[src/rtl/gtx_8b10b_pkg.sv]
// Shared 8b/10b constants and sub-block lookup helpers for the GTX receive decoder.
// Sub-block codes are written in wire order (abcdei / fghj, leftmost bit sent first).
package gtx_8b10b_pkg;

  localparam logic RD_NEG = 1'b0;
  localparam logic RD_POS = 1'b1;

  localparam logic [4:0] K28_X = 5'd28;
  localparam logic [7:0] K23_7 = 8'hF7;
  localparam logic [7:0] K27_7 = 8'hFB;
  localparam logic [7:0] K29_7 = 8'hFD;
  localparam logic [7:0] K30_7 = 8'hFE;

  localparam logic [5:0] K28_6B_RDN = 6'b001111;
  localparam logic [5:0] K28_6B_RDP = 6'b110000;

  // Balanced sub-blocks that are only legal when entered at one particular RD.
  localparam logic [5:0] B6_RDN_ONLY = 6'b111000;
  localparam logic [5:0] B6_RDP_ONLY = 6'b000111;
  localparam logic [3:0] B4_RDN_ONLY = 4'b1100;
  localparam logic [3:0] B4_RDP_ONLY = 4'b0011;

  typedef struct packed {
    logic       legal;
    logic [4:0] val;
  } sub6_t;

  typedef struct packed {
    logic       legal;
    logic       alt7;
    logic [2:0] val;
  } sub4_t;

  function automatic logic [3:0] cnt_ones10(logic [9:0] v);
    logic [3:0] n;
    n = 4'd0;
    for (int i = 0; i < 10; i++) n = n + {3'd0, v[i]};
    return n;
  endfunction

  function automatic logic [2:0] cnt_ones6(logic [5:0] v);
    logic [2:0] n;
    n = 3'd0;
    for (int i = 0; i < 6; i++) n = n + {2'd0, v[i]};
    return n;
  endfunction

  function automatic logic [2:0] cnt_ones4(logic [3:0] v);
    logic [2:0] n;
    n = 3'd0;
    for (int i = 0; i < 4; i++) n = n + {2'd0, v[i]};
    return n;
  endfunction

  // Both disparity forms of each 5b value map to the same EDCBA.
  function automatic sub6_t dec6(logic [5:0] c);
    sub6_t r;
    r.legal = 1'b1;
    r.val   = 5'd0;
    case (c)
      6'b100111, 6'b011000: r.val = 5'd0;
      6'b011101, 6'b100010: r.val = 5'd1;
      6'b101101, 6'b010010: r.val = 5'd2;
      6'b110001:            r.val = 5'd3;
      6'b110101, 6'b001010: r.val = 5'd4;
      6'b101001:            r.val = 5'd5;
      6'b011001:            r.val = 5'd6;
      6'b111000, 6'b000111: r.val = 5'd7;
      6'b111001, 6'b000110: r.val = 5'd8;
      6'b100101:            r.val = 5'd9;
      6'b010101:            r.val = 5'd10;
      6'b110100:            r.val = 5'd11;
      6'b001101:            r.val = 5'd12;
      6'b101100:            r.val = 5'd13;
      6'b011100:            r.val = 5'd14;
      6'b010111, 6'b101000: r.val = 5'd15;
      6'b011011, 6'b100100: r.val = 5'd16;
      6'b100011:            r.val = 5'd17;
      6'b010011:            r.val = 5'd18;
      6'b110010:            r.val = 5'd19;
      6'b001011:            r.val = 5'd20;
      6'b101010:            r.val = 5'd21;
      6'b011010:            r.val = 5'd22;
      6'b111010, 6'b000101: r.val = 5'd23;
      6'b110011, 6'b001100: r.val = 5'd24;
      6'b100110:            r.val = 5'd25;
      6'b010110:            r.val = 5'd26;
      6'b110110, 6'b001001: r.val = 5'd27;
      6'b001110:            r.val = 5'd28;
      6'b101110, 6'b010001: r.val = 5'd29;
      6'b011110, 6'b100001: r.val = 5'd30;
      6'b101011, 6'b010100: r.val = 5'd31;
      6'b001111, 6'b110000: r.val = K28_X;
      default:              r.legal = 1'b0;
    endcase
    return r;
  endfunction

  function automatic sub4_t dec4(logic [3:0] c);
    sub4_t r;
    r.legal = 1'b1;
    r.alt7  = 1'b0;
    r.val   = 3'd0;
    case (c)
      4'b1011, 4'b0100: r.val = 3'd0;
      4'b1001:          r.val = 3'd1;
      4'b0101:          r.val = 3'd2;
      4'b1100, 4'b0011: r.val = 3'd3;
      4'b1101, 4'b0010: r.val = 3'd4;
      4'b1010:          r.val = 3'd5;
      4'b0110:          r.val = 3'd6;
      4'b1110, 4'b0001: r.val = 3'd7;
      4'b0111, 4'b1000: begin
        r.val  = 3'd7;
        r.alt7 = 1'b1;
      end
      default:          r.legal = 1'b0;
    endcase
    return r;
  endfunction

endpackage

[src/rtl/gtx_10x8dec_sym.sv]
// Combinational single-symbol 8b/10b decode: byte, K flag, code/disparity errors
// and the running disparity leaving the symbol.
module gtx_10x8dec_sym import gtx_8b10b_pkg::*; (
  input  logic [9:0] sym,
  input  logic       rd_in,
  output logic [7:0] data,
  output logic       is_k,
  output logic       code_err,
  output logic       disp_err,
  output logic       rd_out
);

  logic [5:0] abcdei;
  logic [3:0] fghj;
  logic [3:0] fghj_lu;
  logic [3:0] n_all;
  logic [2:0] n6;
  logic [2:0] n4;
  sub6_t      s6;
  sub4_t      s4;
  logic [7:0] raw;
  logic       k28;
  logic       kx7;
  logic       rd_mid;
  logic       derr6;
  logic       derr4;

  assign abcdei = {sym[0], sym[1], sym[2], sym[3], sym[4], sym[5]};
  assign fghj   = {sym[6], sym[7], sym[8], sym[9]};

  // K28 in its RD+ form carries the complement of the RD- 4b sub-block.
  assign fghj_lu = (abcdei == K28_6B_RDP) ? ~fghj : fghj;

  assign s6    = dec6(abcdei);
  assign s4    = dec4(fghj_lu);
  assign raw   = {s4.val, s6.val};
  assign n_all = cnt_ones10(sym);
  assign n6    = cnt_ones6(abcdei);
  assign n4    = cnt_ones4(fghj);

  assign k28 = (abcdei == K28_6B_RDN) || (abcdei == K28_6B_RDP);
  assign kx7 = s4.alt7 && ((raw == K23_7) || (raw == K27_7) ||
                           (raw == K29_7) || (raw == K30_7));

  assign code_err = (n_all < 4'd4) || (n_all > 4'd6) || !s6.legal || !s4.legal;

  assign rd_mid = (n6 == 3'd4) ? RD_POS : (n6 == 3'd2) ? RD_NEG : rd_in;

  assign derr6 = ((n6 == 3'd4) && (rd_in == RD_POS)) ||
                 ((n6 == 3'd2) && (rd_in == RD_NEG)) ||
                 ((abcdei == B6_RDN_ONLY) && (rd_in == RD_POS)) ||
                 ((abcdei == B6_RDP_ONLY) && (rd_in == RD_NEG));

  assign derr4 = ((n4 == 3'd3) && (rd_mid == RD_POS)) ||
                 ((n4 == 3'd1) && (rd_mid == RD_NEG)) ||
                 ((fghj == B4_RDN_ONLY) && (rd_mid == RD_POS)) ||
                 ((fghj == B4_RDP_ONLY) && (rd_mid == RD_NEG));

  assign data     = code_err ? 8'h00 : raw;
  assign is_k     = !code_err && (k28 || kx7);
  assign disp_err = !code_err && (derr6 || derr4);

  // Unbalanced symbols resync RD to their own sign even when flagged.
  assign rd_out = code_err       ? rd_in  :
                  (n_all == 4'd6) ? RD_POS :
                  (n_all == 4'd4) ? RD_NEG : rd_in;

endmodule

[src/rtl/gtx_10x8dec.sv]
// Two-symbol-per-clock 8b/10b decoder, two-stage pipeline with RD chained across symbols.
// Optional error counters when GTX_10X8DEC_STATS_EN is defined.
module gtx_10x8dec import gtx_8b10b_pkg::*; (
  input  logic        clk,
  input  logic        rst,
  input  logic [19:0] indata,
  output logic [15:0] outdata,
  output logic [1:0]  outisk,
  output logic [1:0]  notintable,
  output logic [1:0]  disperror
`ifdef GTX_10X8DEC_STATS_EN
  ,
  output logic [15:0] err_code_cnt,
  output logic [15:0] err_disp_cnt
`endif
);

  logic [19:0] in_q;
  logic        in_vld;
  logic        rd;
  logic [7:0]  d0, d1;
  logic        k0, k1;
  logic        ce0, ce1;
  logic        de0, de1;
  logic        rd_mid;
  logic        rd_next;
  logic [1:0]  nit_d;
  logic [1:0]  derr_d;

  gtx_10x8dec_sym u_sym0 (
    .sym      (in_q[9:0]),
    .rd_in    (rd),
    .data     (d0),
    .is_k     (k0),
    .code_err (ce0),
    .disp_err (de0),
    .rd_out   (rd_mid)
  );

  gtx_10x8dec_sym u_sym1 (
    .sym      (in_q[19:10]),
    .rd_in    (rd_mid),
    .data     (d1),
    .is_k     (k1),
    .code_err (ce1),
    .disp_err (de1),
    .rd_out   (rd_next)
  );

  // The stage-1 reset value is not a received word, so it never reaches the outputs.
  assign nit_d  = in_vld ? {ce1, ce0} : 2'b00;
  assign derr_d = in_vld ? {de1, de0} : 2'b00;

  always_ff @(posedge clk or negedge rst) begin
    if (!rst) begin
      in_q       <= 20'h00000;
      in_vld     <= 1'b0;
      rd         <= RD_NEG;
      outdata    <= 16'h0000;
      outisk     <= 2'b00;
      notintable <= 2'b00;
      disperror  <= 2'b00;
    end else begin
      in_q       <= indata;
      in_vld     <= 1'b1;
      rd         <= in_vld ? rd_next : rd;
      outdata    <= in_vld ? {d1, d0} : 16'h0000;
      outisk     <= in_vld ? {k1, k0} : 2'b00;
      notintable <= nit_d;
      disperror  <= derr_d;
    end
  end

`ifdef GTX_10X8DEC_STATS_EN
  logic [1:0]  nit_n;
  logic [1:0]  derr_n;
  logic [16:0] code_sum;
  logic [16:0] disp_sum;

  assign nit_n    = {1'b0, nit_d[0]} + {1'b0, nit_d[1]};
  assign derr_n   = {1'b0, derr_d[0]} + {1'b0, derr_d[1]};
  assign code_sum = {1'b0, err_code_cnt} + {15'd0, nit_n};
  assign disp_sum = {1'b0, err_disp_cnt} + {15'd0, derr_n};

  always_ff @(posedge clk or negedge rst) begin
    if (!rst) begin
      err_code_cnt <= 16'h0000;
      err_disp_cnt <= 16'h0000;
    end else begin
      err_code_cnt <= code_sum[16] ? 16'hFFFF : code_sum[15:0];
      err_disp_cnt <= disp_sum[16] ? 16'hFFFF : disp_sum[15:0];
    end
  end
`endif

endmodule

[config.mk]
export PLATFORM = asap7
export DESIGN_NAME = gtx_10x8dec
export DESIGN_NICKNAME = d
export VERILOG_FILES = /design/src/rtl/gtx_8b10b_pkg.sv /design/src/rtl/gtx_10x8dec_sym.sv /design/src/rtl/gtx_10x8dec.sv
export SDC_FILE = /design/constraint.sdc
export NUM_CORES = 1
export LEC_CHECK = 0
export ABC_AREA = 1
export CORE_MARGIN = 2
export CORE_UTILIZATION = 35
export CORNER = BC
export CTS_CLUSTER_DIAMETER = 8
export DETAILED_ROUTE_END_ITERATION = 8
export DONT_BUFFER_PORTS = 1
export SYNTH_ARGS = -nofsm -noshare
export SYNTH_HDL_FRONTEND = slang
export SYNTH_SLANG_ARGS = --single-unit
[constraint.sdc]
# times in ps, capacitances in fF
create_clock -name clk -period 385 [get_ports clk]
set_input_delay 38.5 -clock clk [delete_from_list [all_inputs] [get_ports clk]]
set_output_delay 38.5 -clock clk [all_outputs]
set_load 5 [all_outputs]
==> results.py, run 1 <==
metrics = {
    "synthesis": {
        "yosys.area.top_type": "DFFASRHQNx1",
        "synth_area_per_cell_um2": 0.114,
        "synth_top_cell_area_share": 0.236,
        "ys_types": 38,
        "synth.area.top_cells": "DFFASRHQNx1, NOR2x1, NAND2x1",
        "syn_area_um2": 70.7,
        "netlist_top_cells_count": "INVx1, NOR2x1, NAND2x1, DFFASRHQNx1, AND2x2",
        "yosysSeqAreaShare": 0.236,
        "ys_dominant_reg_cell": "DFFASRHQNx1",
        "yosysWarnings": 1,
        "ys_async_sr_fraction": 1.00,
        "synthMostInstantiatedCell": "INVx1",
        "ys_seq_elements": 44,
        "postSynthCellCount": 623,
    },
    "finish": {
        "n_antenna_cell": 0,
        "drive_above_1_share": 0.259,
        "nFillCells": 1032,
        "syn_to_final_growth_pct": 15.0,
        "regArea_um2": 16.7,
        "layout.nets": 772,
        "multi_input_area_um2": 47.4,
        "fin_cells": 842,
        "utilization": 0.409,
    },
    "worst_setup_path": {
        "r2r-end": "outdata[12]$_DFF_PN0_",
        "path_max_fanout": 6,
        "crit_chain": "INVx2 > FAx1 > BUFx3 > XOR2x2 > FAx1 > FAx1 > INVx1 > FAx1 > INVx1 > FAx1 > INVx1 > OA211x2 > OAI21x1 > AOI21x1 > BUFx3 > OA211x2",
        "cp-start-kind": "flip-flop",
        "crit_type": "flip-flop to flip-flop",
        "slowest_stage": "DFFASRHQNx1",
        "rr_worst_depth": 16,
        "crit_top_cell": "FAx1",
        "crit_path_end_kind": "flip-flop",
        "reg2reg_from": "in_q[10]$_DFF_PN0_",
        "critPathRequiredTime_ps": 417,
        "slowest_delay_ps": 47,
        "r2r_setup_slack_ps": -28,
        "arrival_ps": 445,
    },
    "power": {
        "pwr-share-clk": 0.154,
        "ir_worst_vdd_mv": 1.99,
        "p_int_mw": 0.329,
        "p_seq_frac": 0.250,
        "p_leak_nw": 47.1,
        "power_density_mw_per_mm2": 7510,
        "p_sw_frac": 0.461,
        "p_sw_mw": 0.281,
        "pwr-share-comb": 0.596,
    },
    "run": {
        "maxCapViolCount": 0,
    },
    "drt": {
        "wl_per_cell_um": 1.63,
        "route.m3.wl_um": 798,
        "first_iter_violations": 73,
        "wl_m2_um": 460,
        "drc_errors": 0,
        "num_vias": 5095,
        "wl_m4_um": 73,
        "first_pass_iters": 4,
        "via_per_inst": 6.05,
        "ant_nets": 0,
        "wirelength_um": 1370,
    },
    "timing": {
        "fmax_ghz": 2.42,
        "whs_ps": 2.59,
        "period_share": 1.07,
        "finalSetupViolations": 21,
        "hold_viol": 0,
        "rsz0062_at_grt": "true",
        "period_minus_slack_ps": 413,
        "drv_slew": 0,
        "setup_tns_ps": -287,
        "skew_ps": 2.91,
        "setup_slack_ps": -28.2,
        "worst_slew_pin_slew_ps": 174,
        "maxSlewHeadroom": 0.456,
    },
    "place": {
        "gp_congestion": 0.566,
        "io_buffer_count": 0,
        "pre_cts_ws_ps": -34.2,
        "dp.cells": 783,
        "dp_hpwl_um": 1190,
    },
    "clock_network": {
        "numCtsBuffers": 5,
        "cts_root_buffer": "BUFx4",
        "htree_levels": 2,
        "clock_sinks": 44,
        "cts_max_path_buffers": 2,
        "clock_latency_ps": 45,
        "tritoncts": "done",
        "clk_pin_slew_worst_paths_ps": 20,
    },
    "worst_hold_path": {
        "hold_start": "indata[19]",
        "holdPathStages": 2,
        "hold_class": "input pin to flip-flop",
        "hold_path_end": "in_q[19]$_DFF_PN0_",
    },
    "floorplan": {
        "ioPinCount": 44,
        "initial_utilization": 0.356,
        "die_y_um": 18.2,
        "placementRows": 52,
        "die_w_um": 18.2,
        "die_area_um2": 332,
        "core_um2": 199,
    },
    "global_routing": {
        "grt_pass1_wl_um": 2270,
        "grtUsagem2": 0.0955,
        "grt_usage": 0.0519,
        "grt_pass1_vias": 5042,
        "grtUsagem3": 0.126,
        "grt.overflow.total": 0,
        "top_usage_layer": "M3",
        "grt_max_degree": 45,
        "grtUsagem4": 0.0133,
    },
    "status": {
        "status": "finished with violations",
        "violations": "setup timing",
    },
}
==> sequential cells by signal, summed over array words and instances (netlist names) <==
signal and cells:
disperror 2, notintable 2, in_q 20, in_vld 1, rd 1, outisk 2, outdata 16
==> power by group through the flow <==
| stage | clock (mW) | sequential (mW) | combinational [mW] |
|---|---|---|---|
| 2_1_floorplan | 0 | 0.156 | 0.299 |
| 3_3_place_gp | 0 | 0.157 | 0.336 |
| 3_5_place_dp | 0 | 0.157 | 0.340 |
| 4_1_cts | 0.0970 | 0.153 | 0.361 |
| 5_1_grt | 0.102 | 0.154 | 0.383 |
| 6_report | 0.0940 | 0.153 | 0.364 |
==> cell type report <==
| class | instances | area share |
|---|---|---|
| Sequential cell | 44 | 0.205 |
| Timing Repair inverter | 1 | 0.000896 |
| Clock buffer | 5 | 0.00627 |
| Timing Repair Buffer | 71 | 0.0685 |
| Multi-Input combinational cell | 438 | 0.582 |
| Tie cell | 45 | 0.0242 |
| Inverter | 131 | 0.0726 |
| Clock inverter | 3 | 0.00269 |
| Tap cell | 104 | 0.0373 |
==> worst max path at each step <==
stage	endpoint	startpoint	cells after the start
global placement	outdata[12]$_DFF_PN0_	in_q[12]$_DFF_PN0_	15
CTS	outdata[12]$_DFF_PN0_	in_q[10]$_DFF_PN0_	16
finish	outdata[12]$_DFF_PN0_	in_q[10]$_DFF_PN0_	16
floorplan	rd$_DFFE_PN0P_	in_q[11]$_DFF_PN0_	16
global route	outdata[12]$_DFF_PN0_	in_q[12]$_DFF_PN0_	16
detailed placement	outdata[12]$_DFF_PN0_	in_q[12]$_DFF_PN0_	15
==> cells by family (layout without fill, tap and decap cells) <==
logic type      after synthesis  in the layout  share of synthesized area
fa+ha+maj                    13             13                     0.0375
flops                        44             44                      0.236
other cells                   1             45                   0.000618
simple gates                291            291                      0.405
xor+xnor                     17             17                     0.0388
buf+inv                     140            211                     0.0940
compound gates              117            117                      0.188
==> per-stage QoR <==
stage / total power [mW] / area, µm²
finish: 0.611 / 81.3
global route: 0.639 / 81.3
CTS: 0.611 / 80.9
detailed placement: 0.496 / 76.8
global placement: 0.493 / 76.8
floorplan: 0.456 / 72.7
==> worst max-delay path: cells and delay by family (launching register included) <==
| kind | cells | cell delay, ps |
|---|---|---|
| flops | 1 | 47 |
| compound gates | 4 | 69 |
| xor+xnor | 1 | 25 |
| buf+inv | 6 | 89 |
| fa+ha+maj | 5 | 167 |
==> metal layers <==
metal | share of wire | vias up
M1 | - | 2120
M5 | 0.031 | 0
M3 | 0.58 | 177
M6 | 0 | 0
M4 | 0.053 | 37
M2 | 0.33 | 2761
M7 | 0 | -
==> layout by cell type (no fill, tap or decap), types with 23 or more instances in the layout <==
| cell type | count |
|---|---|
| INVx1 | 121 |
| NOR2x1 | 85 |
| NAND2x1 | 84 |
| TIEHIx1 | 45 |
| DFFASRHQNx1 | 44 |
| BUFx2 | 44 |
| AND2x2 | 32 |
| AND3x1 | 27 |
| BUFx3 | 27 |
| OAI21x1 | 23 |
| AO21x1 | 23 |
==> timing repair <==
item,4_1_cts,5_1_grt
endpoints found under the setup margin,22,23
resized for setup,2,0
gates cloned,1,0
endpoints found under the hold margin,64,3
hold buffers,41,3
setup buffers,4,2
pin swaps,7,2
Note: power is estimated with default switching activity, not from simulation.
==> inputs of run 2 (changes only) <==
- clock period: 385 -> 440 ps (I/O delays scaled with it)
==> results.py, run 2 (synthesis gave the netlist of run 1 again) <==
metrics = {
    "status": {
        "status": "completed",
    },
    "finish": {
        "drive_above_1_share": 0.235,
        "layout.nets": 753,
        "n_antenna_cell": 0,
        "reg_top3": "in_q: 20 flops, outdata: 16 flops",
        "largest-register": "in_q",
        "syn_to_final_growth_pct": 12.7,
        "nFillCells": 1055,
        "most-common-layout-cells": "INVx1, NOR2x1, NAND2x1",
        "largest_reg_flops": 20,
        "final_common_cell": "INVx1",
    },
    "drt": {
        "ant_nets": 0,
        "drc_errors": 0,
        "first_pass_iters": 4,
        "wirelength_um": 1370,
        "wl_per_cell_um": 1.66,
        "first_iter_violations": 55,
        "num_vias": 4994,
        "via_per_inst": 6.07,
    },
    "global_routing": {
        "grt_max_degree": 45,
        "grt_usage": 0.0517,
        "grt_pass1_vias": 5030,
        "grt_pass1_wl_um": 2270,
        "grt.overflow.total": 0,
    },
    "timing": {
        "period_minus_slack_ps": 421,
        "setup_tns_ps": 0,
        "fmax_ghz": 2.37,
        "maxSlewHeadroom": 0.497,
        "worst_slew_pin_slew_ps": 161,
        "hold_viol": 0,
        "skew_ps": 3.18,
        "rsz0062_at_grt": "false",
        "finalSetupViolations": 0,
        "period_share": 0.957,
        "drv_slew": 0,
    },
    "worst_setup_path": {
        "arrival_ps": 452,
        "crit_path_end_kind": "flip-flop",
        "r2r-end": "outdata[12]$_DFF_PN0_",
        "rr_worst_depth": 15,
        "crit_chain": "INVx2 > FAx1 > XOR2x2 > FAx1 > FAx1 > INVx1 > FAx1 > INVx1 > FAx1 > INVx1 > OA211x2 > OAI21x1 > AOI21x1 > BUFx3 > OA211x2",
        "reg2reg_from": "in_q[10]$_DFF_PN0_",
        "slowest_delay_ps": 48,
        "slowest_stage": "DFFASRHQNx1",
        "path_max_fanout": 6,
        "crit_top_cell": "FAx1",
        "r2r_setup_slack_ps": 19,
        "crit_type": "flip-flop to flip-flop",
        "cp-start-kind": "flip-flop",
        "critPathRequiredTime_ps": 471,
    },
    "power": {
        "pwr-share-comb": 0.584,
        "p_int_mw": 0.278,
        "p_sw_frac": 0.466,
        "finalPower_mw": 0.520,
        "p_leak_nw": 45.9,
        "p_seq_frac": 0.259,
        "p_sw_mw": 0.242,
        "ir_worst_vdd_mv": 1.81,
        "power_density_mw_per_mm2": 6530,
        "pwr-share-clk": 0.157,
    },
    "floorplan": {
        "initial_utilization": 0.356,
        "core_um2": 199,
        "die_w_um": 18.2,
        "die_y_um": 18.2,
        "die_area_um2": 332,
        "placementRows": 52,
        "ioPinCount": 44,
    },
    "clock_network": {
        "clock_sinks": 44,
        "cts_root_buffer": "BUFx4",
        "tritoncts": "done",
        "clk_pin_slew_worst_paths_ps": 20,
        "clock_latency_ps": 44,
        "cts_max_path_buffers": 2,
        "htree_levels": 2,
        "numCtsBuffers": 5,
    },
    "worst_hold_path": {
        "holdPathStages": 2,
        "hold_path_end": "in_q[11]$_DFF_PN0_",
        "hold_class": "input pin to flip-flop",
        "hold_start": "indata[11]",
    },
    "run": {
        "maxCapViolCount": 0,
    },
    "place": {
        "dp_hpwl_um": 1190,
        "gp_congestion": 0.556,
        "io_buffer_count": 0,
    },
}
-- run 2: timing repair --
| item | 4_1_cts | 5_1_grt |
|---|---|---|
| resized for setup | 0 | 0 |
| hold endpoints to repair | 64 | 0 |
| setup buffers | 0 | 2 |
| hold buffers | 41 | 0 |
| setup endpoints to repair | 0 | 6 |
-- run 2: worst max path at each step --
stage	from	slack [ps]	cells after the start	end
floorplan	in_q[12]$_DFF_PN0_	4	17	rd$_DFFE_PN0P_
detailed placement	in_q[10]$_DFF_PN0_	13	15	outdata[12]$_DFF_PN0_
finish	in_q[10]$_DFF_PN0_	19	15	outdata[12]$_DFF_PN0_
CTS	in_q[10]$_DFF_PN0_	8	15	outdata[12]$_DFF_PN0_
global route	in_q[10]$_DFF_PN0_	0.3	15	outdata[12]$_DFF_PN0_
global placement	in_q[10]$_DFF_PN0_	21	15	outdata[12]$_DFF_PN0_
-- run 2: final cells by class --
cell class,count,area (µm²),area share
Multi-Input combinational cell,438,47.4,0.594
Sequential cell,44,16.7,0.209
Inverter,131,5.88,0.0737
Timing Repair Buffer,53,4.04,0.0507
Tap cell,104,3.03,0.0381
Tie cell,45,1.97,0.0247
Clock buffer,5,0.510,0.00640
Clock inverter,3,0.219,0.00274
-- run 2: metrics by stage --
stage	std cells	util	instance area, µm²	setup WS, ps	hold WS (ps)
detailed placement	772	0.382	75.8	12.5	28.4
global placement	772	0.382	75.8	20.8	28.5
CTS	821	0.400	79.5	8.37	6.39
floorplan	667	-	72.7	3.80	27.1
global route	823	0.401	79.7	0.266	5.18
finish	823	0.401	79.7	18.9	7.85
-- run 2: per-layer routing --
metal | vias up | routed length [µm] | GRT usage | part of all wire
M1 | 2081 | - | - | -
M7 | - | 0 | 0 | 0
M3 | 183 | 784 | 0.124 | 0.57
M6 | 0 | 0 | 0 | 0
M4 | 33 | 78 | 0.0134 | 0.057
M2 | 2697 | 472 | 0.0980 | 0.34
M5 | 0 | 34 | 0.0117 | 0.025
-- run 2: worst max-delay path, delay by kind of cell, from the launching register on --
kind	cells	cell delay [ps]
buffers and inverters	5	77
adder cells (fa/ha/maj)	5	178
AO/OA/AOI/OAI	4	69
flip-flops	1	48
XOR/XNOR	1	33
-- run 2: power by group through the flow --
stage	logic [mW]	registers (mW)	clock network, mW
floorplan	0.260	0.137	0
global placement	0.287	0.138	0
detailed placement	0.289	0.138	0
CTS	0.301	0.135	0.0842
global route	0.320	0.136	0.0882
finish	0.304	0.135	0.0815
==> inputs of run 3 (changes only) <==
- CORE_MARGIN: 2 -> 1
- CORE_UTILIZATION: 35 -> 45
==> results.py, run 3 (synthesis gave the netlist of run 1 again) <==
metrics = {
    "worst_setup_path": {
        "crit_path_end_kind": "flip-flop",
        "setup.worst_path.end": "outdata[12]$_DFF_PN0_",
        "critPathRequiredTime_ps": 472,
        "crit_start": "in_q[10]$_DFF_PN0_",
        "reg2reg_from": "in_q[10]$_DFF_PN0_",
        "arrival_ps": 451,
        "cp-start-kind": "flip-flop",
        "rr_worst_depth": 15,
        "path_max_fanout": 6,
        "r2r-end": "outdata[12]$_DFF_PN0_",
        "r2r_setup_slack_ps": 21,
        "crit_type": "flip-flop to flip-flop",
    },
    "timing": {
        "skew_ps": 3.08,
        "drv_slew": 0,
        "finalSetupViolations": 0,
        "maxSlewHeadroom": 0.542,
        "period_minus_slack_ps": 419,
        "period_share": 0.953,
        "worst_slew_pin_slew_ps": 146,
        "fmax_ghz": 2.39,
        "setup_slack_ps": 20.7,
        "hold_viol": 0,
        "rsz0062_at_grt": "false",
        "setup_tns_ps": 0,
    },
    "drt": {
        "wl_per_cell_um": 1.61,
        "wirelength_um": 1310,
        "via_per_inst": 6.30,
        "num_vias": 5111,
        "ant_nets": 0,
        "drc_errors": 0,
        "first_pass_iters": 4,
        "first_iter_violations": 100,
    },
    "power": {
        "p_leak_nw": 45.9,
        "power_density_mw_per_mm2": 6560,
        "finalPower_mw": 0.520,
        "ir_worst_vdd_mv": 1.86,
    },
    "worst_hold_path": {
        "hold_class": "input pin to flip-flop",
    },
    "floorplan": {
        "die_y_um": 14.5,
        "core_um2": 155,
        "placementRows": 46,
        "ioPinCount": 44,
        "die_area_um2": 211,
        "die_w_um": 14.5,
        "initial_utilization": 0.457,
    },
    "clock_network": {
        "numCtsBuffers": 5,
        "htree_levels": 2,
        "tritoncts": "done",
        "clock_latency_ps": 44,
        "cts_root_buffer": "BUFx4",
        "cts_max_path_buffers": 2,
        "clk_pin_slew_worst_paths_ps": 20,
        "clock_sinks": 44,
        "post_cts_resized": 0,
    },
    "finish": {
        "most-common-layout-cells": "INVx1, NOR2x1, NAND2x1",
        "largest_reg_flops": 20,
        "nFillCells": 856,
        "n_antenna_cell": 0,
        "largest-register": "in_q",
        "layout.nets": 753,
        "final_common_cell": "INVx1",
        "drive_above_1_share": 0.235,
        "syn_to_final_growth_pct": 12.2,
        "reg_top3": "in_q: 20 flops, outdata: 16 flops",
    },
    "place": {
        "dp_hpwl_um": 1120,
        "io_buffer_count": 0,
        "pre_cts_ws_ps": 12.7,
        "gp_congestion": 0.604,
    },
    "global_routing": {
        "grt_usage": 0.0791,
        "grt_pass1_wl_um": 2210,
        "grt_max_degree": 45,
        "grt.overflow.total": 0,
        "grt_pass1_vias": 4812,
    },
    "run": {
        "maxCapViolCount": 0,
    },
    "status": {
        "status": "completed",
    },
}
run 3: layout make-up:
cell class | instances | area (µm²) | share of cell area
tap | 92 | 2.68 | 0.0338
clock buffer | 5 | 0.510 | 0.00643
clock inverter | 3 | 0.219 | 0.00276
timing repair buffer | 53 | 4.04 | 0.0509
multi-input combinational | 438 | 47.4 | 0.597
sequential | 44 | 16.7 | 0.210
inverter | 131 | 5.88 | 0.0741
tie | 45 | 1.97 | 0.0248
run 3: worst min-delay path by stage:
| stage | startpoint | cells after the start | to | slack [ps] |
|---|---|---|---|---|
| 2_1_floorplan | rst | 0 | disperror[0]$_DFF_PN0_ | 27 |
| 3_3_place_gp | rst | 0 | outdata[1]$_DFF_PN0_ | 28 |
| 3_5_place_dp | rst | 0 | outdata[0]$_DFF_PN0_ | 28 |
| 4_1_cts | indata[9] | 2 | in_q[9]$_DFF_PN0_ | 6 |
| 5_1_grt | indata[9] | 2 | in_q[9]$_DFF_PN0_ | 5 |
| 6_report | indata[9] | 2 | in_q[9]$_DFF_PN0_ | 8 |
run 3: layer usage:
layer	part of all wire	wire, µm	up-vias	track usage
M7	0	0	-	0
M6	0	0	0	0
M5	0.012	16	0	0.0139
M4	0.083	108	17	0.0220
M3	0.48	627	223	0.152
M2	0.42	556	2789	0.196
M1	-	-	2082	-
run 3: what timing repair did:
item | in CTS | in global routing
endpoints found under the hold margin | 64 | 0
endpoints found under the setup margin | 0 | 8
hold buffers | 41 | 0
setup buffers | 0 | 2
run 3: stage by stage:
step	area (µm²)	hold WS, ps	utilization	std cells
detailed placement	75.4	28.1	0.487	760
finish	79.3	7.79	0.512	811
global route	79.3	4.80	0.512	811
CTS	79.2	6.19	0.511	809
global placement	75.4	28.1	0.487	760
floorplan	72.7	27.1	-	667
run 3: worst max-delay path: stages (launching register included):
cell	delay, ps
DFFASRHQNx1	48
INVx2	16
FAx1	46
XOR2x2	33
FAx1	41
FAx1	37
INVx1	14
FAx1	14
INVx1	16
FAx1	40
INVx1	10
OA211x2	21
OAI21x1	9
AOI21x1	20
BUFx3	22
OA211x2	20
run 3: report_power, final:
group / switching [mW] / total (mW) / internal, mW
registers: 0.0112 / 0.135 / 0.124
clock network: 0.0513 / 0.0823 / 0.0310
logic: 0.180 / 0.303 / 0.123
total: 0.242 / 0.520 / 0.278
